The PDK used here is IHP SG13G2 with a modified .lib file: the timing, capacitance and power values were changed, while the .lef, .gds and wire RC files are unchanged. All results below are for the modified .lib, and differ from what the original PDK gives.

[src/rtl/hs_rr_arbiter.sv]
// ============================================================================
// Module   : hs_rr_arbiter
// Purpose  : Round-robin arbiter with a per-grant burst cap. It feeds one
//            consumer through a 2-entry registered output buffer.
// Revision : 1.0 - initial release
// ============================================================================
`default_nettype none

module hs_rr_arbiter #(
  parameter int NUM_REQ    = 4,
  parameter int WORD_WIDTH = 8,
  parameter int MAX_BURST  = 4,
  parameter int ID_WIDTH   = 2
) (
  input  logic                          clk,
  input  logic                          rst,
  input  logic [NUM_REQ-1:0]            up_valid,
  input  logic [NUM_REQ*WORD_WIDTH-1:0] up_data,
  output logic [NUM_REQ-1:0]            up_ready,
  output logic                          down_valid,
  output logic [WORD_WIDTH-1:0]         down_data,
  output logic [ID_WIDTH-1:0]           down_id,
  input  logic                          down_ready
);

  localparam int                  CNT_W     = (MAX_BURST > 1) ? $clog2(MAX_BURST) : 1;
  localparam logic [CNT_W-1:0]    LAST_BEAT = CNT_W'(MAX_BURST - 1);
  localparam logic [ID_WIDTH-1:0] LAST_REQ  = ID_WIDTH'(NUM_REQ - 1);
  localparam logic [1:0]          OCC_FULL  = 2'd2;

  typedef enum logic [0:0] {
    IDLE  = 1'b0,
    GRANT = 1'b1
  } state_t;

  // First requester set in req, scanning base+1, base+2, ... and wrapping so base is last.
  function automatic logic [ID_WIDTH-1:0] rr_pick(input logic [NUM_REQ-1:0]  req,
                                                  input logic [ID_WIDTH-1:0] base);
    logic [2*NUM_REQ-1:0]  dbl;
    logic [NUM_REQ-1:0]    rot;
    logic [NUM_REQ-1:0]    probe;
    logic [ID_WIDTH-1:0]   pick;
    logic                  found;
    int                    idx;
    dbl   = {req, req};
    rot   = NUM_REQ'(dbl >> (int'(base) + 1));
    pick  = base;
    found = 1'b0;
    idx   = 0;
    for (int k = 0; k < NUM_REQ; k++) begin
      probe = rot >> k;
      if (!found && probe[0]) begin
        idx = int'(base) + 1 + k;
        if (idx >= NUM_REQ) begin
          idx = idx - NUM_REQ;
        end
        pick  = ID_WIDTH'(idx);
        found = 1'b1;
      end
    end
    return pick;
  endfunction

  state_t                state_q, state_d;
  logic [ID_WIDTH-1:0]   grant_q, grant_d;
  logic [ID_WIDTH-1:0]   last_grant_q, last_grant_d;
  logic [CNT_W-1:0]      beat_cnt_q, beat_cnt_d;
  logic [1:0]            occ_q, occ_d;
  logic [NUM_REQ-1:0]    up_ready_q, up_ready_d;
  logic                  down_valid_q, down_valid_d;
  logic [WORD_WIDTH-1:0] data0_q, data0_d;
  logic [WORD_WIDTH-1:0] data1_q, data1_d;
  logic [ID_WIDTH-1:0]   id0_q, id0_d;
  logic [ID_WIDTH-1:0]   id1_q, id1_d;

  logic [NUM_REQ-1:0]    grant_onehot;
  logic                  grant_valid;
  logic [WORD_WIDTH-1:0] up_word;
  logic                  up_xfer;
  logic                  down_xfer;
  logic                  burst_done;
  logic                  grant_release;

  always_comb begin
    grant_onehot = NUM_REQ'(1) << grant_q;
    grant_valid  = |(up_valid & grant_onehot);
    up_word      = WORD_WIDTH'(up_data >> (int'(grant_q) * WORD_WIDTH));
    up_xfer      = |(up_ready_q & up_valid);
    down_xfer    = down_valid_q & down_ready;
  end

  // Output buffer: entry 0 faces the consumer, entry 1 catches the beat that
  // arrives while entry 0 is stalled.
  always_comb begin
    occ_d   = occ_q;
    data0_d = data0_q;
    id0_d   = id0_q;
    data1_d = data1_q;
    id1_d   = id1_q;
    case (occ_q)
      2'd0: begin
        if (up_xfer) begin
          data0_d = up_word;
          id0_d   = grant_q;
          occ_d   = 2'd1;
        end
      end
      2'd1: begin
        if (up_xfer && down_xfer) begin
          data0_d = up_word;
          id0_d   = grant_q;
        end else if (up_xfer) begin
          data1_d = up_word;
          id1_d   = grant_q;
          occ_d   = 2'd2;
        end else if (down_xfer) begin
          occ_d   = 2'd0;
        end
      end
      2'd2: begin
        if (down_xfer) begin
          data0_d = data1_q;
          id0_d   = id1_q;
          occ_d   = 2'd1;
        end
      end
      default: begin
        occ_d = 2'd0;
      end
    endcase
    down_valid_d = (occ_d != 2'd0);
  end

  always_comb begin
    state_d       = state_q;
    grant_d       = grant_q;
    last_grant_d  = last_grant_q;
    beat_cnt_d    = beat_cnt_q;
    burst_done    = 1'b0;
    grant_release = 1'b0;
    case (state_q)
      IDLE: begin
        if (|up_valid) begin
          grant_d    = rr_pick(up_valid, last_grant_q);
          beat_cnt_d = '0;
          state_d    = GRANT;
        end
      end
      GRANT: begin
        if (up_xfer) begin
          beat_cnt_d = beat_cnt_q + 1'b1;
        end
        burst_done    = up_xfer && (beat_cnt_q == LAST_BEAT);
        // A full-buffer stall keeps up_valid high, so it never releases here.
        grant_release = burst_done || !grant_valid;
        if (grant_release) begin
          last_grant_d = grant_q;
          beat_cnt_d   = '0;
          if (|up_valid) begin
            grant_d = rr_pick(up_valid, grant_q);
          end else begin
            state_d = IDLE;
          end
        end
      end
      default: begin
        state_d = IDLE;
      end
    endcase
    // Ready is computed from next-cycle state so it can be driven straight from a flop.
    up_ready_d = '0;
    if ((state_d == GRANT) && (occ_d != OCC_FULL)) begin
      up_ready_d = NUM_REQ'(1) << grant_d;
    end
  end

  always_ff @(posedge clk or posedge rst) begin
    if (rst) begin
      state_q      <= IDLE;
      grant_q      <= '0;
      last_grant_q <= LAST_REQ;
      beat_cnt_q   <= '0;
      occ_q        <= 2'd0;
      up_ready_q   <= '0;
      down_valid_q <= 1'b0;
      data0_q      <= '0;
      id0_q        <= '0;
      data1_q      <= '0;
      id1_q        <= '0;
    end else begin
      state_q      <= state_d;
      grant_q      <= grant_d;
      last_grant_q <= last_grant_d;
      beat_cnt_q   <= beat_cnt_d;
      occ_q        <= occ_d;
      up_ready_q   <= up_ready_d;
      down_valid_q <= down_valid_d;
      data0_q      <= data0_d;
      id0_q        <= id0_d;
      data1_q      <= data1_d;
      id1_q        <= id1_d;
    end
  end

  assign up_ready   = up_ready_q;
  assign down_valid = down_valid_q;
  assign down_data  = data0_q;
  assign down_id    = id0_q;

endmodule

`default_nettype wire

[config.mk]
export PLATFORM = ihp-sg13g2
export DESIGN_NAME = hs_rr_arbiter
export DESIGN_NICKNAME = d
export VERILOG_FILES = /design/src/rtl/hs_rr_arbiter.sv
export SDC_FILE = /design/constraint.sdc
export NUM_CORES = 1
export LEC_CHECK = 0
export BUFFER_PORTS_ARGS = -buffer_cell sg13g2_buf_2
export CAP_MARGIN = 20
export CORE_UTILIZATION = 54
export DETAILED_ROUTE_END_ITERATION = 8
export LIB_FILES = /design/modified/sg13g2_stdcell_typ_1p20V_25C.lib
export PLACE_DENSITY = 0.82
export SETUP_SLACK_MARGIN = 0.15
export SYNTH_ARGS = -nofsm -noshare
export SYNTH_HDL_FRONTEND = slang
export SYNTH_SLANG_ARGS = --single-unit
[constraint.sdc]
create_clock -name clk -period 2.4 [get_ports clk]
set_clock_uncertainty 0.2 [all_clocks]
set_input_delay 0.6 -clock clk [delete_from_list [all_inputs] [get_ports clk]]
set_output_delay 0.6 -clock clk [all_outputs]
set_load 0.005 [all_outputs]
[ihp-sg13g2_excerpts/config.mk]
# Some lines of ihp-sg13g2/config.mk
# A value set with ?= is a default, which the design's own settings replace.
export DONT_USE_CELLS += \
sg13g2_lgcp_1 \
sg13g2_sighold \
sg13g2_slgcp_1 \
sg13g2_dfrbp_2
export CORE_MARGIN ?= 17.5
export PLACE_DENSITY ?= 0.65
export MIN_ROUTING_LAYER    ?= Metal2
export MAX_ROUTING_LAYER    ?= Metal5
[ihp-sg13g2_excerpts/tech.lef]
# Some lines of ihp-sg13g2/lef/sg13g2_tech.lef
LAYER Metal2
  TYPE ROUTING ;
  DIRECTION VERTICAL ;
  PITCH 0.48 ;
  WIDTH 0.20 ;
END Metal2
LAYER Metal3
  TYPE ROUTING ;
  DIRECTION HORIZONTAL ;
  PITCH 0.42 ;
  WIDTH 0.20 ;
END Metal3
LAYER Metal4
  TYPE ROUTING ;
  DIRECTION VERTICAL ;
  PITCH 0.48 ;
  WIDTH 0.20 ;
END Metal4
LAYER Metal5
  TYPE ROUTING ;
  DIRECTION HORIZONTAL ;
  PITCH 0.42 ;
  WIDTH 0.20 ;
END Metal5
# Some lines of ihp-sg13g2/lef/sg13g2_stdcell.lef
SITE CoreSite
  CLASS CORE ;
  SIZE 0.48 BY 3.78 ;
END CoreSite
[ihp-sg13g2_excerpts/setRC.tcl]
# Some lines of ihp-sg13g2/setRC.tcl
# kohm/um and pF/um, for estimates until the routed wires are extracted.
set_layer_rc -layer Metal2 -resistance 2.53519E-03 -capacitance 1.69121E-04
set_layer_rc -layer Metal3 -resistance 1.54329E-03 -capacitance 1.82832E-04
set_layer_rc -layer Metal4 -resistance 6.31424E-04 -capacitance 1.66454E-04
set_layer_rc -layer Metal5 -resistance 6.84051E-04 -capacitance 8.57431E-05
set_wire_rc -signal -resistance 2.07259E-03 -capacitance 1.73072E-04
set_wire_rc -clock -resistance 2.48603E-03 -capacitance 1.44812E-04
[ihp-sg13g2_excerpts/modified/cells.lib]
/* modified .lib: these are not the original PDK's values */
/* An excerpt, not the whole library; the values are the modified ones that the flow read. It holds,
   for a selection of cell families, the type with the most instances after synthesis of run 1. It
   also covers part of the worst setup path after synthesis of run 1. Some of that path's arcs have
   their delay table, with only the index points near the path's slews and loads. Where several
   tables fit an arc's edges, the slowest sets its delay; tables that set no delay on this path are
   left out. The other tables are samples, cut to their first index points. Other cells, attributes
   and tables are omitted. */
/* /design/modified/sg13g2_stdcell_typ_1p20V_25C.lib (modified) */
library (sg13g2_stdcell_typ_1p20V_25C) {
  delay_model : table_lookup;
  capacitive_load_unit (1,pf);
  leakage_power_unit : "1pW";
  time_unit : "1ns";
  voltage_unit : "1V";
  input_threshold_pct_fall : 50;
  input_threshold_pct_rise : 50;
  nom_voltage : 1.2;
  output_threshold_pct_fall : 50;
  output_threshold_pct_rise : 50;
  slew_lower_threshold_pct_fall : 20;
  slew_lower_threshold_pct_rise : 20;
  slew_upper_threshold_pct_fall : 80;
  slew_upper_threshold_pct_rise : 80;
  power_lut_template (POWER_7x7ds1) {
    variable_1 : input_transition_time;
    variable_2 : total_output_net_capacitance;
  }
  lu_table_template (TIMING_DELAY_7x7ds1) {
    variable_1 : input_net_transition;
    variable_2 : total_output_net_capacitance;
  }
  power_lut_template (passive_POWER_7x1ds1) {
    variable_1 : input_transition_time;
  }
  cell (sg13g2_a21oi_1) {
    area : 9.072;
    cell_leakage_power : 105.319;
    pin (Y) {
      direction : "output";
      function : "!((A1*A2)+B1)";
      timing () {
        related_pin : "A1";
        timing_sense : negative_unate;
        timing_type : combinational;
        cell_fall (TIMING_DELAY_7x7ds1) {
          index_1 ("0.0186, 0.0966");
          index_2 ("0.001, 0.0234");
          values ( \
            "0.0343539, 0.116821", \
            "0.0597104, 0.15337" \
          );
        }
      }
      internal_power () {
        related_pin : "B1";
        rise_power (POWER_7x7ds1) {
          index_1 ("0.0186, 0.0966");
          index_2 ("0.001, 0.0234");
          values ( \
            "0.00235911, 0.00282981", \
            "0.00229658, 0.00256801" \
          );
        }
      }
    }
    pin (A1) {
      direction : "input";
      capacitance : 0.00382768;
      rise_capacitance : 0.00379212;
      fall_capacitance : 0.00386324;
    }
    pin (A2) {
      direction : "input";
      capacitance : 0.00387285;
      rise_capacitance : 0.00393169;
      fall_capacitance : 0.00381401;
    }
    pin (B1) {
      direction : "input";
      capacitance : 0.00365543;
      rise_capacitance : 0.00374498;
      fall_capacitance : 0.00356589;
    }
  }
  cell (sg13g2_and2_1) {
    area : 9.072;
    cell_leakage_power : 121.097;
    pin (X) {
      direction : "output";
      function : "(A*B)";
      timing () {
        related_pin : "A";
        timing_sense : positive_unate;
        timing_type : combinational;
        cell_rise (TIMING_DELAY_7x7ds1) {
          index_1 ("0.0186, 0.0966");
          index_2 ("0.001, 0.0234, 0.039");
          values ( \
            "0.0709383, 0.144538, 0.1913", \
            "0.105381, 0.180022, 0.226703" \
          );
        }
      }
    }
    pin (A) {
      direction : "input";
      capacitance : 0.00335618;
      rise_capacitance : 0.00335857;
      fall_capacitance : 0.00335378;
    }
    pin (B) {
      direction : "input";
      capacitance : 0.00334768;
      rise_capacitance : 0.00341814;
      fall_capacitance : 0.00327722;
    }
  }
  cell (sg13g2_buf_8) {
    area : 23.5872;
    cell_leakage_power : 429.468;
    pin (X) {
      direction : "output";
      function : "A";
      timing () {
        related_pin : "A";
        timing_sense : positive_unate;
        timing_type : combinational;
        cell_rise (TIMING_DELAY_7x7ds1) {
          index_1 ("0.0186, 0.0966");
          index_2 ("0.001, 0.1872");
          values ( \
            "0.0636923, 0.146731", \
            "0.106793, 0.191172" \
          );
        }
      }
    }
    pin (A) {
      direction : "input";
      capacitance : 0.00967933;
      rise_capacitance : 0.009841;
      fall_capacitance : 0.00951767;
    }
  }
  cell (sg13g2_dfrbpq_1) {
    area : 48.9888;
    cell_leakage_power : 270.573;
    pin (Q) {
      direction : "output";
      function : "IQ";
      timing () {
        related_pin : "CLK";
        timing_sense : non_unate;
        timing_type : rising_edge;
        cell_rise (TIMING_DELAY_7x7ds1) {
          index_1 ("0.0186, 0.0966, 0.174");
          index_2 ("0.001, 0.0234");
          values ( \
            "0.117234, 0.166167", \
            "0.145412, 0.194776", \
            "0.164664, 0.213938" \
          );
        }
      }
    }
    pin (CLK) {
      direction : "input";
      capacitance : 0.00401604;
      rise_capacitance : 0.00430556;
      fall_capacitance : 0.00367826;
      internal_power () {
        rise_power (passive_POWER_7x1ds1) {
          index_1 ("0.0186, 0.0966");
          values ( \
            "0.0104945, 0.0101275" \
          );
        }
      }
    }
    pin (D) {
      direction : "input";
      capacitance : 0.00205845;
      rise_capacitance : 0.00204382;
      fall_capacitance : 0.00207309;
    }
    pin (RESET_B) {
      direction : "input";
      capacitance : 0.00737566;
      rise_capacitance : 0.00739006;
      fall_capacitance : 0.00736365;
    }
    ff (IQ,IQN) {
      clear : "RESET_B'";
      clocked_on : "CLK";
      next_state : "D";
    }
  }
  cell (sg13g2_inv_1) {
    area : 5.4432;
    cell_leakage_power : 56.0728;
    pin (Y) {
      direction : "output";
      function : "!(A)";
      timing () {
        related_pin : "A";
        timing_sense : negative_unate;
        timing_type : combinational;
        cell_rise (TIMING_DELAY_7x7ds1) {
          index_1 ("0.0186, 0.0966, 0.174");
          index_2 ("0.001, 0.0234, 0.039");
          values ( \
            "0.0250889, 0.103574, 0.156327", \
            "0.0485967, 0.155402, 0.210257", \
            "0.0603403, 0.196457, 0.257709" \
          );
        }
      }
    }
    pin (A) {
      direction : "input";
      capacitance : 0.00364166;
      rise_capacitance : 0.00370738;
      fall_capacitance : 0.00357595;
    }
  }
  cell (sg13g2_mux2_1) {
    area : 18.144;
    cell_leakage_power : 147.803;
    pin (X) {
      direction : "output";
      function : "(!S*A0)+(S*A1)";
      timing () {
        related_pin : "S";
        timing_sense : negative_unate;
        timing_type : combinational;
        when : "(A0 * !A1)";
        cell_fall (TIMING_DELAY_7x7ds1) {
          index_1 ("0.0186, 0.0966, 0.174");
          index_2 ("0.001, 0.0234");
          values ( \
            "0.135835, 0.20059", \
            "0.168552, 0.233237", \
            "0.189401, 0.25397" \
          );
        }
      }
      internal_power () {
        related_pin : "S";
        rise_power (POWER_7x7ds1) {
          index_1 ("0.0186, 0.0966, 0.174");
          index_2 ("0.001, 0.0234, 0.039");
          values ( \
            "0.00816909, 0.00851163, 0.00853638", \
            "0.00808689, 0.00841206, 0.00846462", \
            "0.00805881, 0.00832026, 0.0083757" \
          );
        }
      }
    }
    pin (A0) {
      direction : "input";
      capacitance : 0.00291958;
      rise_capacitance : 0.00296416;
      fall_capacitance : 0.00287498;
    }
    pin (A1) {
      direction : "input";
      capacitance : 0.00302884;
      rise_capacitance : 0.00307325;
      fall_capacitance : 0.00298444;
    }
    pin (S) {
      direction : "input";
      capacitance : 0.00530283;
      rise_capacitance : 0.00535142;
      fall_capacitance : 0.00525423;
    }
  }
  cell (sg13g2_nand2_1) {
    area : 7.2576;
    cell_leakage_power : 74.746;
    pin (Y) {
      direction : "output";
      function : "!(A*B)";
      timing () {
        related_pin : "A";
        timing_sense : negative_unate;
        timing_type : combinational;
        cell_fall (TIMING_DELAY_7x7ds1) {
          index_1 ("0.0186, 0.0966, 0.174");
          index_2 ("0.001, 0.0234, 0.039");
          values ( \
            "0.0295463, 0.121659, 0.184125", \
            "0.0518726, 0.162287, 0.225573", \
            "0.0644572, 0.197174, 0.264786" \
          );
        }
      }
    }
    pin (A) {
      direction : "input";
      capacitance : 0.00386715;
      rise_capacitance : 0.00392304;
      fall_capacitance : 0.00381125;
    }
    pin (B) {
      direction : "input";
      capacitance : 0.00399068;
      rise_capacitance : 0.00414868;
      fall_capacitance : 0.00383267;
    }
  }
  cell (sg13g2_nor2_1) {
    area : 7.2576;
    cell_leakage_power : 50.5833;
    pin (Y) {
      direction : "output";
      function : "!(A+B)";
      timing () {
        related_pin : "A";
        timing_sense : negative_unate;
        timing_type : combinational;
        cell_rise (TIMING_DELAY_7x7ds1) {
          index_1 ("0.0186, 0.0966, 0.174");
          index_2 ("0.001, 0.0234");
          values ( \
            "0.0360752, 0.148709", \
            "0.0564251, 0.175474", \
            "0.0674825, 0.198829" \
          );
        }
      }
    }
    pin (A) {
      direction : "input";
      capacitance : 0.00364882;
      rise_capacitance : 0.00361462;
      fall_capacitance : 0.00368302;
    }
    pin (B) {
      direction : "input";
      capacitance : 0.00350287;
      rise_capacitance : 0.00359132;
      fall_capacitance : 0.00341441;
    }
  }
  cell (sg13g2_o21ai_1) {
    area : 9.072;
    cell_leakage_power : 77.2504;
    pin (Y) {
      direction : "output";
      function : "!((A1+A2)*B1)";
      timing () {
        related_pin : "A1";
        timing_sense : negative_unate;
        timing_type : combinational;
        cell_rise (TIMING_DELAY_7x7ds1) {
          index_1 ("0.0186, 0.0966, 0.174");
          index_2 ("0.001, 0.0234");
          values ( \
            "0.0741941, 0.248226", \
            "0.105837, 0.284196", \
            "0.126411, 0.314979" \
          );
        }
      }
    }
    pin (A1) {
      direction : "input";
      capacitance : 0.00357384;
      rise_capacitance : 0.00367203;
      fall_capacitance : 0.00347566;
    }
    pin (A2) {
      direction : "input";
      capacitance : 0.00354104;
      rise_capacitance : 0.00373919;
      fall_capacitance : 0.00334288;
    }
    pin (B1) {
      direction : "input";
      capacitance : 0.00340221;
      rise_capacitance : 0.0034976;
      fall_capacitance : 0.00330682;
    }
  }
  cell (sg13g2_or2_1) {
    area : 9.072;
    cell_leakage_power : 74.6817;
    pin (X) {
      direction : "output";
      function : "(A+B)";
      timing () {
        related_pin : "A";
        timing_sense : positive_unate;
        timing_type : combinational;
        cell_rise (TIMING_DELAY_7x7ds1) {
          index_1 ("0.0186, 0.0966");
          index_2 ("0.001, 0.0234, 0.039");
          values ( \
            "0.060876, 0.132128, 0.179036", \
            "0.101013, 0.17283, 0.219795" \
          );
        }
      }
    }
    pin (A) {
      direction : "input";
      capacitance : 0.00323406;
      rise_capacitance : 0.00322168;
      fall_capacitance : 0.00324643;
    }
    pin (B) {
      direction : "input";
      capacitance : 0.00300923;
      rise_capacitance : 0.00307714;
      fall_capacitance : 0.0029413;
    }
  }
}
The following results are with the modified .lib, not the original.
# Word-level counts from Yosys, hierarchy flattened
# Index checks and enable logic that the tools add are counted.
op_classes:
  multipliers: 0
  n_div: 0
  shifts: 5
  eq_ne: 9
  reduce_logical: 27
  add_sub_neg: 17
  magnitude_cmp: 8
  muxes: 63
  n_bitwise: 5
ops:
  columns: ["operator", "count"]
  rows:
  - ["$mux 2", 30]
  - ["$shr 32x5->8", 1]
  - ["$ge 4x3->1 const B", 6]
  - ["$mux 8", 3]
  - ["$pmux 8 s3", 1]
  - ["$mux 1", 23]
  - ["$add 3x2->4 const B", 4]
  - ["$shr 8x3->4", 2]
  - ["$sub 2x1->2 const B", 8]
  - ["$pmux 2 s3", 2]
  - ["$reduce_or 4->1", 3]
  - ["$ne 2x2->1 const B", 5]
  - ["$logic_and 1x1->1", 9]
  - ["$add 3x1->4 const B", 2]
  - ["$and 4x4->4", 2]
  - ["$pmux 2 s2", 2]
  - ["$shl 1x2->4 const A", 2]
  - ["$logic_not 1->1", 7]
  - ["$add 2x1->3 const B", 2]
  - ["$ge 3x3->1 const B", 2]
  - ["$eq 2x2->1 const B", 2]
  - ["$mux 4", 1]
  - ["$reduce_and 2->1", 2]
  - ["$reduce_and 4->1", 1]
  - ["11 further kinds", 12]
word_totals:
  ramBits: 0
  n_memories: 0
  word_cells: 145
  regBits: 34
  rom_bits: 0
  latchBits: 0

# Logic depth before layout (Yosys ltp)
# Gate-level depths: netlist of run 1.
logic_depth:
  depth_word: 27
  ltp_mapped: 8

# Worst setup path before layout of run 1
# No wires, ideal clock.
synth_timing:
  path_type: "input to register"
  start: "input up_valid[3]"
  end: "register id0_q[0], in the netlist down_id[0]"
  n_path_buf: 2
  t_required_ns: 2.108
  arrival_ns: 1.443
  stages: 8
  setup_slack_ns: 0.666
  cell_sequence: "buf_8 -> a22oi_1 -> nand2_1 -> nand2b_1 -> a21oi_1 -> nor2_1 -> buf_8 -> mux2_1"
synth_via:
  elab_chain_len: 5
synth_rtl:
  columns: ["element", "line", "source"]
  rows:
  - ["start: declaration", "17", "input logic [NUM_REQ-1:0] up_valid,"]
  - ["$and 4x4->4 (*)", "88", "up_xfer = |(up_ready_q & up_valid);"]
  - ["$reduce_or 4->1 (*)", "88", null]
  - ["$logic_and 1x1->1", "109", "if (up_xfer && down_xfer) begin"]
  - ["$ne 2x2->1 (no line)", null, null]
  - ["$reduce_and 4->1 (no line) (*)", null, null]
  - ["end signal: assignment", "199", "id0_q <= id0_d;"]
  - ["end: declaration", "73", "logic [ID_WIDTH-1:0] id0_q, id0_d;"]
# Mark *: on every way between the ends. The rest lies on a longest branch, timed or not.
# A chain may end at the register's enable or synchronous reset.

# Worst setup path in the final report of run 1
layout_timing:
  start: "input up_valid[0]"
  end: "register data0_q[7], in the netlist down_data[7]"
layout_via:
  elab_chain_len: 5
layout_rtl:
  columns: ["element", "line", "source"]
  rows:
  - ["$and 4x4->4 (*)", "88", null]
  - ["$reduce_or 4->1 (*)", "88", null]
  - ["$logic_and 1x1->1", "109", null]
  - ["$ne 2x2->1 (no line)", null, null]
  - ["$reduce_and 4->1 (no line) (*)", null, null]
  - ["end signal: assignment", "198", "data0_q <= data0_d;"]
  - ["end: declaration", "71", "logic [WORD_WIDTH-1:0] data0_q, data0_d;"]
# Marked as above.

# Use of the excerpt's cells after synthesis of run 1
synth_cell_usage:
  columns: ["lib_cell", "count", "total_area_um2"]
  rows:
  - ["mux2_1", 35, 635.0]
  - ["dfrbpq_1", 34, 1665.6]
  - ["a21oi_1", 9, 81.6]
  - ["nand2_1", 9, 65.3]
  - ["nor2_1", 8, 58.1]
  - ["inv_1", 8, 43.5]
  - ["o21ai_1", 7, 63.5]
  - ["or2_1", 5, 45.4]
  - ["and2_1", 4, 36.3]
  - ["buf_8", 3, 70.8]
  - ["other types (17)", 46, 709.3]
  - ["all cells", 168, 3474.4]

# Slew, load and delay along the worst setup path after synthesis of run 1
# No wires, ideal clock.
synth_path_start:
  path_type: "input to register"
  port_arrival_ns: 0.6000
synth_path_arcs:
  columns: ["lib_cell", "arc", "edge_in_out", "input_slew_ns", "load_cap_pF", "cell_delay_ns", "t_out_ns"]
  rows:
  - ["buf_8", "A to X", "fall to fall", 0.0000, 0.0357, 0.0756, 0.6756]
  - ["a22oi_1", "B2 to Y", "fall to rise", 0.0322, 0.0107, 0.0972, 0.7729]
  - ["nand2_1", "A to Y", "rise to fall", 0.1124, 0.0191, 0.1475, 0.9203]
  - ["nand2b_1", "B to Y", "fall to rise", 0.1257, 0.0074, 0.0814, 1.0018]
  - ["a21oi_1", "A1 to Y", "rise to fall", 0.0628, 0.0069, 0.0722, 1.0740]
  - ["nor2_1", "A to Y", "fall to rise", 0.0579, 0.0098, 0.0921, 1.1660]
  - ["buf_8", "A to X", "rise to rise", 0.0871, 0.0535, 0.1253, 1.2913]
  - ["mux2_1", "S to X", "rise to fall", 0.0483, 0.0021, 0.1514, 1.4427]
synth_capture:
  arrival_ns: 1.4427
  t_required_ns: 2.1083
  setup_slack_ns: 0.6656

The following results are with the modified .lib, not the original.
==> results of run 1 <==
-- cell families (layout without fill, tap and decap cells) --
family	Yosys count	after routing
AND/OR/NAND/NOR	49	49
buffers and inverters	15	88
flip-flops	34	34
multiplexers	44	44
AO/OA/AOI/OAI	26	26
-- cell usage in the layout, fill, tap and decap left out, types with 6 or more instances in the layout --
master           synthesis  final
sg13g2_mux4_1            8      8
sg13g2_buf_2             2     54
sg13g2_inv_1             8      8
sg13g2_nor2_1            8      8
sg13g2_buf_4             0     15
sg13g2_buf_1             2     10
sg13g2_o21ai_1           7      7
sg13g2_dfrbpq_1         34     34
sg13g2_nor3_1            6      6
sg13g2_mux2_1           35     35
sg13g2_nand2_1           9      9
sg13g2_a21oi_1           9      9
-- metal layers --
metal | share of wire [%] | track usage, % | vias to the layer above | wire [um]
Metal5 | 0.11 | 0 | - | 7
Metal4 | 1.8 | 0 | 2 | 116
Metal3 | 41 | 10.3 | 33 | 2720
Metal2 | 57 | 19.2 | 676 | 3760
Metal1 | - | - | 790 | -
-- worst max-delay path, delay by kind of cell --
kind | cells | cell delay, ns
AO/OA/AOI/OAI | 2 | 0.22
multiplexers | 1 | 0.18
AND/OR/NAND/NOR | 3 | 0.46
buffers and inverters | 2 | 0.34
-- where the power goes --
| part | internal, mW | switching, mW | total (mW) |
|---|---|---|---|
| Combinational | 0.591 | 0.432 | 1.02 |
| Clock | 0.327 | 0.172 | 0.499 |
| Sequential | 1.08 | 0.116 | 1.19 |
| Total | 1.99 | 0.720 | 2.72 |
-- sequential cells by signal, summed over array words and instances, names as in the netlist --
register	flops
down_id	2
data1_q	8
up_ready	4
last_grant_q	2
grant_q	2
id1_q	2
down_valid	1
beat_cnt_q	2
occ_q	2
state_q	1
down_data	8
-- area by class of cell --
cell class	count	area (sq um)
Fill cell	284	1850
Sequential cell	34	1670
Multi-Input combinational cell	119	1660
Timing Repair Buffer	65	586
Clock buffer	15	218
Inverter	8	43.5
-- stage by stage --
stage                     cells  setup slack (ns)
after floorplan             168             0.436
after global placement      226             0.372
after detailed placement    226             0.330
after CTS                   241             0.618
after global routing        241             0.495
final                       241             0.586
-- how the worst max path moves through the flow --
stage	from	endpoint	slack (ns)	depth (start not counted)
3_3_place_gp	up_valid[1]	down_data[5]	0.37	8
2_1_floorplan	rst	beat_cnt_q[0]	0.44	1
3_5_place_dp	up_valid[1]	down_data[6]	0.33	8
5_1_grt	up_valid[3]	up_ready[0]	0.50	9
6_report	up_valid[0]	down_data[7]	0.59	8
4_1_cts	up_valid[1]	down_data[6]	0.62	8
==> metrics.txt, run 1 <==
area after detailed placement=3960 sq um; capture instance of the worst register-to-register path=down_data[7]; CP max stage cell=sg13g2_buf_2; post-synthesis sequential area ratio=47.9%; actual transition at the worst max-transition pin=0.345 ns; setup slack of the worst register-to-register path=0.79 ns; number of buffers inserted during clock tree synthesis=9; Syn Std Cell Area=3470 sq um; Final Power=2.72 mW; post-cts resize count=0; hold path endpoint=down_data[4]; total power density per cell area=650 nW/um^2; maximum level of the CTS H-tree=3; pins over their fanout limit=0; setup fix buffers added after clock tree synthesis=0; headroom to the max-slew limit=86.2%; Worst Reg-to-Reg Cells=5; largest net degree at the start of global routing=9; final routed DRC violation total=0; detailed-router iteration count before antenna repair=4; Gate Count Post-Synth=168; maximum capacitance violations=0; total global routing overflow=0; Required @ worst endpoint=2.38 ns; number of antenna violations at the first check in global routing=0; detailed-placement wirelength estimate=5280 um; arrival time of the worst setup path=1.80 ns; Netlist cell types=27; clock latency at the later pin of the worst-skew pair=0.27 ns; vias per cell=6.23; clock-pin slew of the registers on the worst-case setup and hold paths=0.05 ns; leakage power of the design=79.5 nW; average instance area after synthesis=20.7 sq um; post-synthesis simple-gate area fraction=12.4%; starting density of the core=57.7%; initial detailed-routing violation count=67; maximum fanout count along the critical path=8; final hold slack=0.0655 ns; Peak supply drop=0.00490 V; commonest cells in the synthesized netlist=sg13g2_mux2_1, sg13g2_dfrbpq_1, sg13g2_a21oi_1, sg13g2_nand2_1; post-synthesis sequential element count=34; final standard cell utilization of the core=69.3%; chip height=115 um; leading area contributor after synthesis=sg13g2_dfrbpq_1; antenna diode count=0; Compound-Gate Fraction of Synth Area=7.83%; Net Count, Synth=207; final std cell area, no fill=4170 sq um; number of global-route vias before repair=1,603; RSZ-0062 raised after global routing=false; slowest stage delay, CP=0.22 ns; antenna viol nets, final=0; sequence of cells on the critical path=buf_2 -> a22oi_1 -> nand2_1 -> nand2b_1 -> a21oi_1 -> nor2_1 -> buf_2 -> mux2_1; synth-to-layout area growth=20.2%; CTS Buffer Depth=2; routed via count=1,501; final setup violating endpoints=0; TritonCTS sink count=34; io pins=54; Worst Hold Depth=1; area of the core=6020 sq um; highest clock rate=551 MHz; fin nets=276; Total Negative Setup Slacks=0 ns; count of port buffers added during placement=53; Worst path most repeated cell=sg13g2_buf_2; post-synthesis xor/xnor area fraction=0%; global-route usage over all layers=7.10%; max-slew violations=0; hold buffers post-CTS=0; row count=20; die width=115 um; most used standard cell by instance count after synthesis=sg13g2_mux2_1; worst min-delay path category=reg -> reg; beginning of the worst register-to-register path=grant_q[0]; element type at the critical path end=register; Synthesis Warnings=1; average wire per standard cell=27.4 um; Post-Route WL=6600 um; outcome=completed; Tcrit/Tclk final=75.6%; ys flop type=sg13g2_dfrbpq_1; share of final-layout standard cells stronger than drive strength 1=30.3%; GP Congestion=0.543; area of the die=13,300 sq um; share of cell area taken by muxes after synthesis=27.6%; Critical Path Start Type=input port; final critical-path required period=1.81 ns; worst hold start=down_data[4]; Hold Violations, Final=0; wire length of the first global-routing pass=10,600 um; clock tree from TritonCTS=built; clock tree root driver cell=sg13g2_buf_4; Tap Cells=0; fraction of synthesized cell area taken by the top area cell type=47.9%; largest family of logic cells by synthesized area=multiplexers; type of the worst setup path=in -> reg; top post-synthesis cells by area=sg13g2_dfrbpq_1, sg13g2_mux2_1, sg13g2_mux4_1
(Power assumes the default switching activity.)
==> inputs of run 2 (changes only) <==
--- a/config.mk
+++ b/config.mk
@@ -5,12 +5,13 @@
 export SDC_FILE = /design/constraint.sdc
 export NUM_CORES = 1
 export LEC_CHECK = 0
+export ABC_AREA = 1
 export BUFFER_PORTS_ARGS = -buffer_cell sg13g2_buf_2
 export CAP_MARGIN = 20
-export CORE_UTILIZATION = 54
+export CORE_UTILIZATION = 50
 export DETAILED_ROUTE_END_ITERATION = 8
 export LIB_FILES = /design/modified/sg13g2_stdcell_typ_1p20V_25C.lib
-export PLACE_DENSITY = 0.82
+export PLACE_DENSITY = 0.78
 export SETUP_SLACK_MARGIN = 0.15
 export SYNTH_ARGS = -nofsm -noshare
 export SYNTH_HDL_FRONTEND = slang
==> constraint.sdc (replaced) <==
create_clock -name clk -period 1.5 [get_ports clk]
set_clock_uncertainty 0.2 [all_clocks]
set_input_delay 0.375 -clock clk [delete_from_list [all_inputs] [get_ports clk]]
set_output_delay 0.375 -clock clk [all_outputs]
set_load 0.005 [all_outputs]
The following results are with the modified .lib, not the original.
==> metrics.txt, run 2 <==
maximum level of the CTS H-tree=3 (unchanged); most used standard cell by instance count after synthesis=sg13g2_nor2_1; Synthesis Warnings=1 (unchanged); final hold slack=0.0431 ns (-0.0224 ns); type of the worst setup path=in -> reg; post-synthesis sequential area ratio=43.1% (-4.9 points); number of global-route vias before repair=2,093 (+31%); antenna viol nets, final=0 (unchanged); initial detailed-routing violation count=100 (+49%); Worst Hold Depth=2 (+1); clock latency at the later pin of the worst-skew pair=0.28 ns (about the same); row count=22 (+10%); final setup violating endpoints=0 (unchanged); most frequent standard cell in the layout excluding fill and tap cells=sg13g2_buf_2; total power density per cell area=1070 nW/um^2 (+64%); final critical-path required period=1.31 ns; CTS Buffer Depth=2 (unchanged); Tcrit/Tclk final=87.2%; Gate Count Post-Synth=286 (+70%); arrival time of the worst setup path=1.30 ns (-0.50 ns); Required @ worst endpoint=1.49 ns (-0.89 ns); Worst Reg-to-Reg Cells=13 (+8); cell-internal power=3.36 mW (+68%); power share of the sequential group=37.4% (-6.6 points); footprint of the multi-input gates=2030 sq um (+22%); detailed-router iteration count before antenna repair=4 (unchanged); maximum fanout count along the critical path=6 (-2); headroom to the max-slew limit=86.4% (+0.13 points); wire length of the first global-routing pass=12,600 um (+19%); average wire per standard cell=21.2 um (-23%); worst min-delay path category=reg -> reg; pins over their fanout limit=0 (unchanged); Net Sw Frac=36.3% (+9.8 points); Total Negative Setup Slacks=0 ns (unchanged); GP Congestion=0.572 (+5.4%); area of the core=7260 sq um (+21%); share of power burned in the clock network=15.4% (-3.0 points); final standard cell utilization of the core=67.9% (-1.4 points); fraction of synthesized cell area taken by the top area cell type=43.1% (-4.9 points); Tap Cells=0 (unchanged); area of the die=15,100 sq um (+14%); chip height=123 um (+6.7%); commonest cells in the synthesized netlist=sg13g2_nor2_1, sg13g2_a21oi_1, sg13g2_nand2_1; post-synthesis sequential element count=34 (unchanged); total global routing overflow=0 (unchanged); number of buffers inserted during clock tree synthesis=9 (unchanged); count of port buffers added during placement=53 (unchanged); number of antenna violations at the first check in global routing=0 (unchanged); routed via count=2,150 (+43%); Syn Std Cell Area=3870 sq um (+11%); ys flop type=sg13g2_dfrbpq_1; Hold Violations, Final=0 (unchanged); TritonCTS sink count=34 (unchanged); top library cells by usage in the layout, fill and taps aside=sg13g2_buf_2, sg13g2_nor2_1, sg13g2_a21oi_1, sg13g2_nand2_1; detailed-placement wirelength estimate=6270 um (+19%); clock tree root driver cell=sg13g2_buf_4; hold buffers post-CTS=0 (unchanged); actual transition at the worst max-transition pin=0.342 ns (-0.00319 ns); leakage power of the design=99.8 nW (+26%); clock tree from TritonCTS=built; Psw=1.91 mW (+170%); fin nets=420 (+52%); RSZ-0062 raised after global routing=true; Netlist cell types=21 (-22%); average instance area after synthesis=13.5 sq um (-35%); Post-Route WL=8170 um (+24%); largest net degree at the start of global routing=9 (unchanged); maximum capacitance violations=0 (unchanged); Gate power share=47.2% (+9.5 points); synth-to-layout area growth=27.6%; final routed DRC violation total=0 (unchanged); antenna diode count=0 (unchanged); Peak supply drop=0.0677 V (+1300%); outcome=completed; highest clock rate=764 MHz; top post-synthesis cells by area=sg13g2_dfrbpq_1, sg13g2_nor2_1, sg13g2_a21oi_1; max-slew violations=0 (unchanged); leading area contributor after synthesis=sg13g2_dfrbpq_1; starting density of the core=53.2% (-4.4 points); Critical Path Start Type=input port; io pins=54 (unchanged); clock-pin slew of the registers on the worst-case setup and hold paths=0.05 ns (about the same); share of final-layout standard cells stronger than drive strength 1=34.0% (+3.7 points); count of fill cells added during filler insertion=383 (+35%); die width=123 um (+6.7%); vias per cell=5.58 (-10%); element type at the critical path end=register; Net Count, Synth=325 (+57%); Final Power=5.27 mW (+94%); footprint of the flip-flops and latches=1670 sq um (+0.44%); global-route usage over all layers=7.29% (+0.20 points)
run 2: cell types whose count changed in the layout (fill, tap and decap cells not counted), sizes merged, moves of 5 or more:
cell / delta
buf: +30
nor3: +5
or2: -5
mux4: -8
nor2b: +10
nand2: +33
a21oi: +35
mux2: -28
inv: +13
nor2: +73
and2: -5
a22oi: +5
run 2: timing repair:
| item | CTS | global route |
|---|---|---|
| pin swaps | 0 | 8 |
| setup endpoints to repair | 12 | 13 |
| setup buffers | 0 | 5 |
| hold endpoints to repair | 0 | 0 |
| gates resized for setup | 8 | 29 |
run 2: critical path, cell delays in order:
cell,delay (ns)
sg13g2_buf_2,0.12
sg13g2_nor2_1,0.13
sg13g2_nor2_2,0.08
sg13g2_nor2_1,0.06
sg13g2_nor2_1,0.05
sg13g2_nor2_1,0.10
sg13g2_nor3_1,0.05
sg13g2_nor2_1,0.07
sg13g2_nor2_2,0.04
sg13g2_nor2_2,0.05
sg13g2_nand3_1,0.11
sg13g2_nor2_1,0.06
run 2: cells by family (layout without fill, tap and decap cells):
family / after synthesis / in the layout / share of synthesized area (%)
multiplexers: 8 / 8 / 3.75
flip-flops: 34 / 34 / 43.1
AND/OR/NAND/NOR: 156 / 156 / 32.5
buffers and inverters: 32 / 131 / 7.13
AO/OA/AOI/OAI: 56 / 56 / 13.5
run 2: per-stage QoR:
stage / instances / worst slack [ns] / instance area, sq um
global route: 385 / 0.104 / 4940
CTS: 380 / 0.151 / 4780
detailed placement: 365 / -0.168 / 4540
floorplan: 286 / 0.126 / 3880
finish: 385 / 0.192 / 4940
global placement: 364 / -0.0822 / 4530
run 2: final cells by class:
class                   count  area share [%]
inverters                  21            2.98
repair buffers             95            17.6
flip-flops and latches     34            33.9
multi-input cells         220            41.1
clock buffers              15            4.41
run 2: path summary, 6_finish.rpt:
path                       slack, ns          start             to
max reg2reg                     0.21     grant_q[0]    up_ready[3]
max in group asynchronous       0.34            rst     data1_q[0]
min                             0.04  beat_cnt_q[0]  beat_cnt_q[0]
max                             0.19    up_valid[0]    up_ready[2]
min reg2reg                     0.04  beat_cnt_q[0]  beat_cnt_q[0]
min in group asynchronous       0.23            rst        state_q
run 2: power groups by stage:
| stage | clock network (mW) | logic, mW | registers [mW] |
|---|---|---|---|
| after floorplan | 0 | 1.66 | 1.90 |
| after global placement | 0 | 2.21 | 1.98 |
| after detailed placement | 0 | 2.27 | 1.97 |
| after CTS | 0.822 | 2.28 | 1.97 |
| after global routing | 0.864 | 2.75 | 2.01 |
| final | 0.809 | 2.49 | 1.97 |
run 2: routing by layer:
metal	GRT usage [%]	wire (um)
Metal5	0	0
Metal4	0	224
Metal3	12.2	3630
Metal2	17.6	4310
==> inputs of run 3 (changes only) <==
--- a/config.mk
+++ b/config.mk
@@ -5,13 +5,12 @@
 export SDC_FILE = /design/constraint.sdc
 export NUM_CORES = 1
 export LEC_CHECK = 0
-export ABC_AREA = 1
 export BUFFER_PORTS_ARGS = -buffer_cell sg13g2_buf_2
 export CAP_MARGIN = 20
-export CORE_UTILIZATION = 50
+export CORE_UTILIZATION = 48
 export DETAILED_ROUTE_END_ITERATION = 8
 export LIB_FILES = /design/modified/sg13g2_stdcell_typ_1p20V_25C.lib
-export PLACE_DENSITY = 0.78
+export PLACE_DENSITY = 0.77
 export SETUP_SLACK_MARGIN = 0.15
 export SYNTH_ARGS = -nofsm -noshare
 export SYNTH_HDL_FRONTEND = slang
The following results are with the modified .lib, not the original.
==> metrics.txt, run 3 (synthesized netlist as in run 1, its figures left out) <==
average wire per standard cell=24.9 um (+17%); detailed-placement wirelength estimate=5460 um (-13%); RSZ-0062 raised after global routing=true; Routed Metal2 length=3790 um (-12%); Worst Hold Depth=1 (-1); outcome=completed; count of port buffers added during placement=53 (unchanged); number of global-route vias before repair=1,597 (-24%); count of fill cells added during filler insertion=348 (-9.1%); number of buffers inserted during clock tree synthesis=9 (unchanged); clock-pin slew of the registers on the worst-case setup and hold paths=0.05 ns (about the same); hold buffers post-CTS=0 (unchanged); top library cells by usage in the layout, fill and taps aside=sg13g2_buf_2, sg13g2_mux2_1, sg13g2_dfrbpq_1, sg13g2_buf_1, sg13g2_buf_4; fin nets=303 (-28%); highest clock rate=758 MHz (-0.81%); synth-to-layout area growth=30.7%; routed via count=1,532 (-29%); final critical-path required period=1.32 ns (+0.0107 ns); chip height=120 um (-2.3%); total power density per cell area=1030 nW/um^2 (-3.8%); Hold Violations, Final=0 (unchanged); pre-CTS setup slack=-0.0878 ns (+0.0805 ns); Worst Reg-to-Reg Cells=7 (-6); Post-Route WL=6660 um (-18%); actual transition at the worst max-transition pin=0.337 ns (-0.00427 ns); max-slew violations=0 (unchanged); Required @ worst endpoint=1.48 ns (about the same); share of final-layout standard cells stronger than drive strength 1=37.7% (+3.7 points); maximum fanout count along the critical path=5 (-1); GP Congestion=0.505 (-12%); maximum capacitance violations=0 (unchanged); capture instance of the worst register-to-register path=up_ready[3]; Tap Cells=0 (unchanged); hold path endpoint=down_data[1]; detailed-router iteration count before antenna repair=4 (unchanged); footprint of the flip-flops and latches=1670 sq um (-0.22%); Critical Path Start Type=input port; final standard cell utilization of the core=64.6% (-3.3 points); worst min-delay path category=reg -> reg; initial detailed-routing violation count=79 (-21%); worst hold start=down_data[1]; number of antenna violations at the first check in global routing=0 (unchanged); Peak supply drop=0.00452 V (-93%); vias per cell=5.72 (+2.4%); sequence of cells on the critical path=buf_2 -> a22oi_1 -> buf_2 -> nand2_2 -> nand2b_1 -> a21oi_2 -> nor2_2 -> buf_8 -> mux2_1; element type at the critical path end=register; antenna diode count=0 (unchanged); footprint of the multi-input gates=1700 sq um (-16%); maximum level of the CTS H-tree=3 (unchanged); clock tree from TritonCTS=built; type of the worst setup path=in -> reg; CTS Buffer Depth=2 (unchanged); slowest stage delay, CP=0.15 ns (+0.02 ns); CP max stage cell=sg13g2_mux2_1; wire length on Metal4=74 um (-67%); die width=120 um (-2.3%); pins over their fanout limit=0 (unchanged); final setup violating endpoints=0 (unchanged); largest net degree at the start of global routing=9 (unchanged); Buffers & Inverters on Critical Path=3 (+2); most frequent standard cell in the layout excluding fill and tap cells=sg13g2_buf_2; final routed DRC violation total=0 (unchanged); wire length of the first global-routing pass=10,400 um (-18%); global-route usage over all layers=6.63% (-0.66 points); clock latency at the later pin of the worst-skew pair=0.27 ns (about the same); TritonCTS sink count=34 (unchanged); Worst path most repeated cell=sg13g2_buf_2; routed length on Metal3=2760 um (-24%); area of the die=14,400 sq um (-4.6%); starting density of the core=49.5% (-3.8 points); leakage power of the design=104 nW (+3.8%); beginning of the worst register-to-register path=grant_q[1]; setup slack after layout=0.181 ns (-0.0107 ns); arrival time of the worst setup path=1.30 ns (about the same); clock tree root driver cell=sg13g2_buf_4; Tcrit/Tclk final=87.9% (+0.71 points); headroom to the max-slew limit=86.5% (+0.17 points); area of the core=7030 sq um (-3.3%); antenna viol nets, final=0 (unchanged); CP top delay family=buffers and inverters; row count=22 (unchanged); setup slack of the worst register-to-register path=0.22 ns (about the same); io pins=54 (unchanged); total global routing overflow=0 (unchanged)
==> run 3: changes by cell type in the layout (fill, tap and decap cells not counted), moves of 5 or more <==
cell / before / now
sg13g2_mux2_1: 8 / 35
sg13g2_a21oi_1: 42 / 7
sg13g2_buf_2: 57 / 62
sg13g2_nand2_1: 40 / 7
sg13g2_nor2_2: 28 / 1
sg13g2_nor2_1: 53 / 7
sg13g2_a22oi_1: 9 / 4
sg13g2_buf_4: 21 / 16
sg13g2_buf_8: 2 / 7
sg13g2_buf_1: 30 / 22
sg13g2_or2_1: 0 / 5
sg13g2_inv_1: 13 / 6
sg13g2_mux4_1: 0 / 8
sg13g2_nor2b_1: 13 / 3
==> run 3: worst max path at each step <==
| stage | start | endpoint | slack (ns) | cells past startpoint |
|---|---|---|---|---|
| global placement | up_valid[2] | up_ready[1] | -0.08 | 6 |
| finish | up_valid[1] | down_data[7] | 0.18 | 9 |
| floorplan | up_valid[3] | up_ready[1] | 0.02 | 7 |
| global route | grant_q[1] | up_ready[0] | 0.14 | 7 |
| CTS | grant_q[1] | up_ready[1] | 0.16 | 7 |
| detailed placement | up_valid[0] | up_ready[1] | -0.09 | 8 |
==> run 3: report_power, final <==
part / switching, mW / total, mW / internal, mW
Combinational: 0.734 / 1.94 / 1.20
Sequential: 0.208 / 1.94 / 1.73
Clock: 0.268 / 0.790 / 0.522
Total: 1.21 / 4.67 / 3.46
==> run 3: area by class of cell <==
cell class / count / share of cell area, %
repair buffers: 92 / 19.9
flip-flops and latches: 34 / 36.8
multi-input cells: 119 / 37.5
clock buffers: 15 / 4.80
inverters: 8 / 1.04
==> run 3: per-stage QoR <==
| stage | cell area (sq um) | power (mW) | TNS (ns) | hold WS (ns) | std cells |
|---|---|---|---|---|---|
| floorplan | 3530 | 3.19 | 0 | 0.0435 | 168 |
| global placement | 4210 | 3.78 | -0.444 | 0.0546 | 249 |
| detailed placement | 4210 | 3.83 | -0.982 | 0.0565 | 249 |
| CTS | 4430 | 4.62 | 0 | 0.0683 | 264 |
| global route | 4540 | 4.92 | 0 | 0.0743 | 268 |
| finish | 4540 | 4.67 | 0 | 0.0652 | 268 |
==> run 3: repair_timing <==
item                       CTS  global route
setup buffers                0             4
resized for setup            1            16
pin swaps                    1            10
setup endpoints to repair    9             9
==> run 3: layer usage <==
layer	vias up	global-route usage, %	share of wire, %
Metal3	14	10.4	41
Metal4	2	0	1.1
Metal1	848	-	-
Metal5	-	0	0.56
Metal2	668	16.9	57
==> run 3: worst reg2reg max path: stages, from the launching register on <==
cell,delay [ns]
sg13g2_dfrbpq_2,0.17
sg13g2_mux2_1,0.17
sg13g2_mux2_2,0.15
sg13g2_nand2_2,0.04
sg13g2_buf_2,0.09
sg13g2_a21oi_2,0.06
sg13g2_a221oi_1,0.18
sg13g2_and2_1,0.13
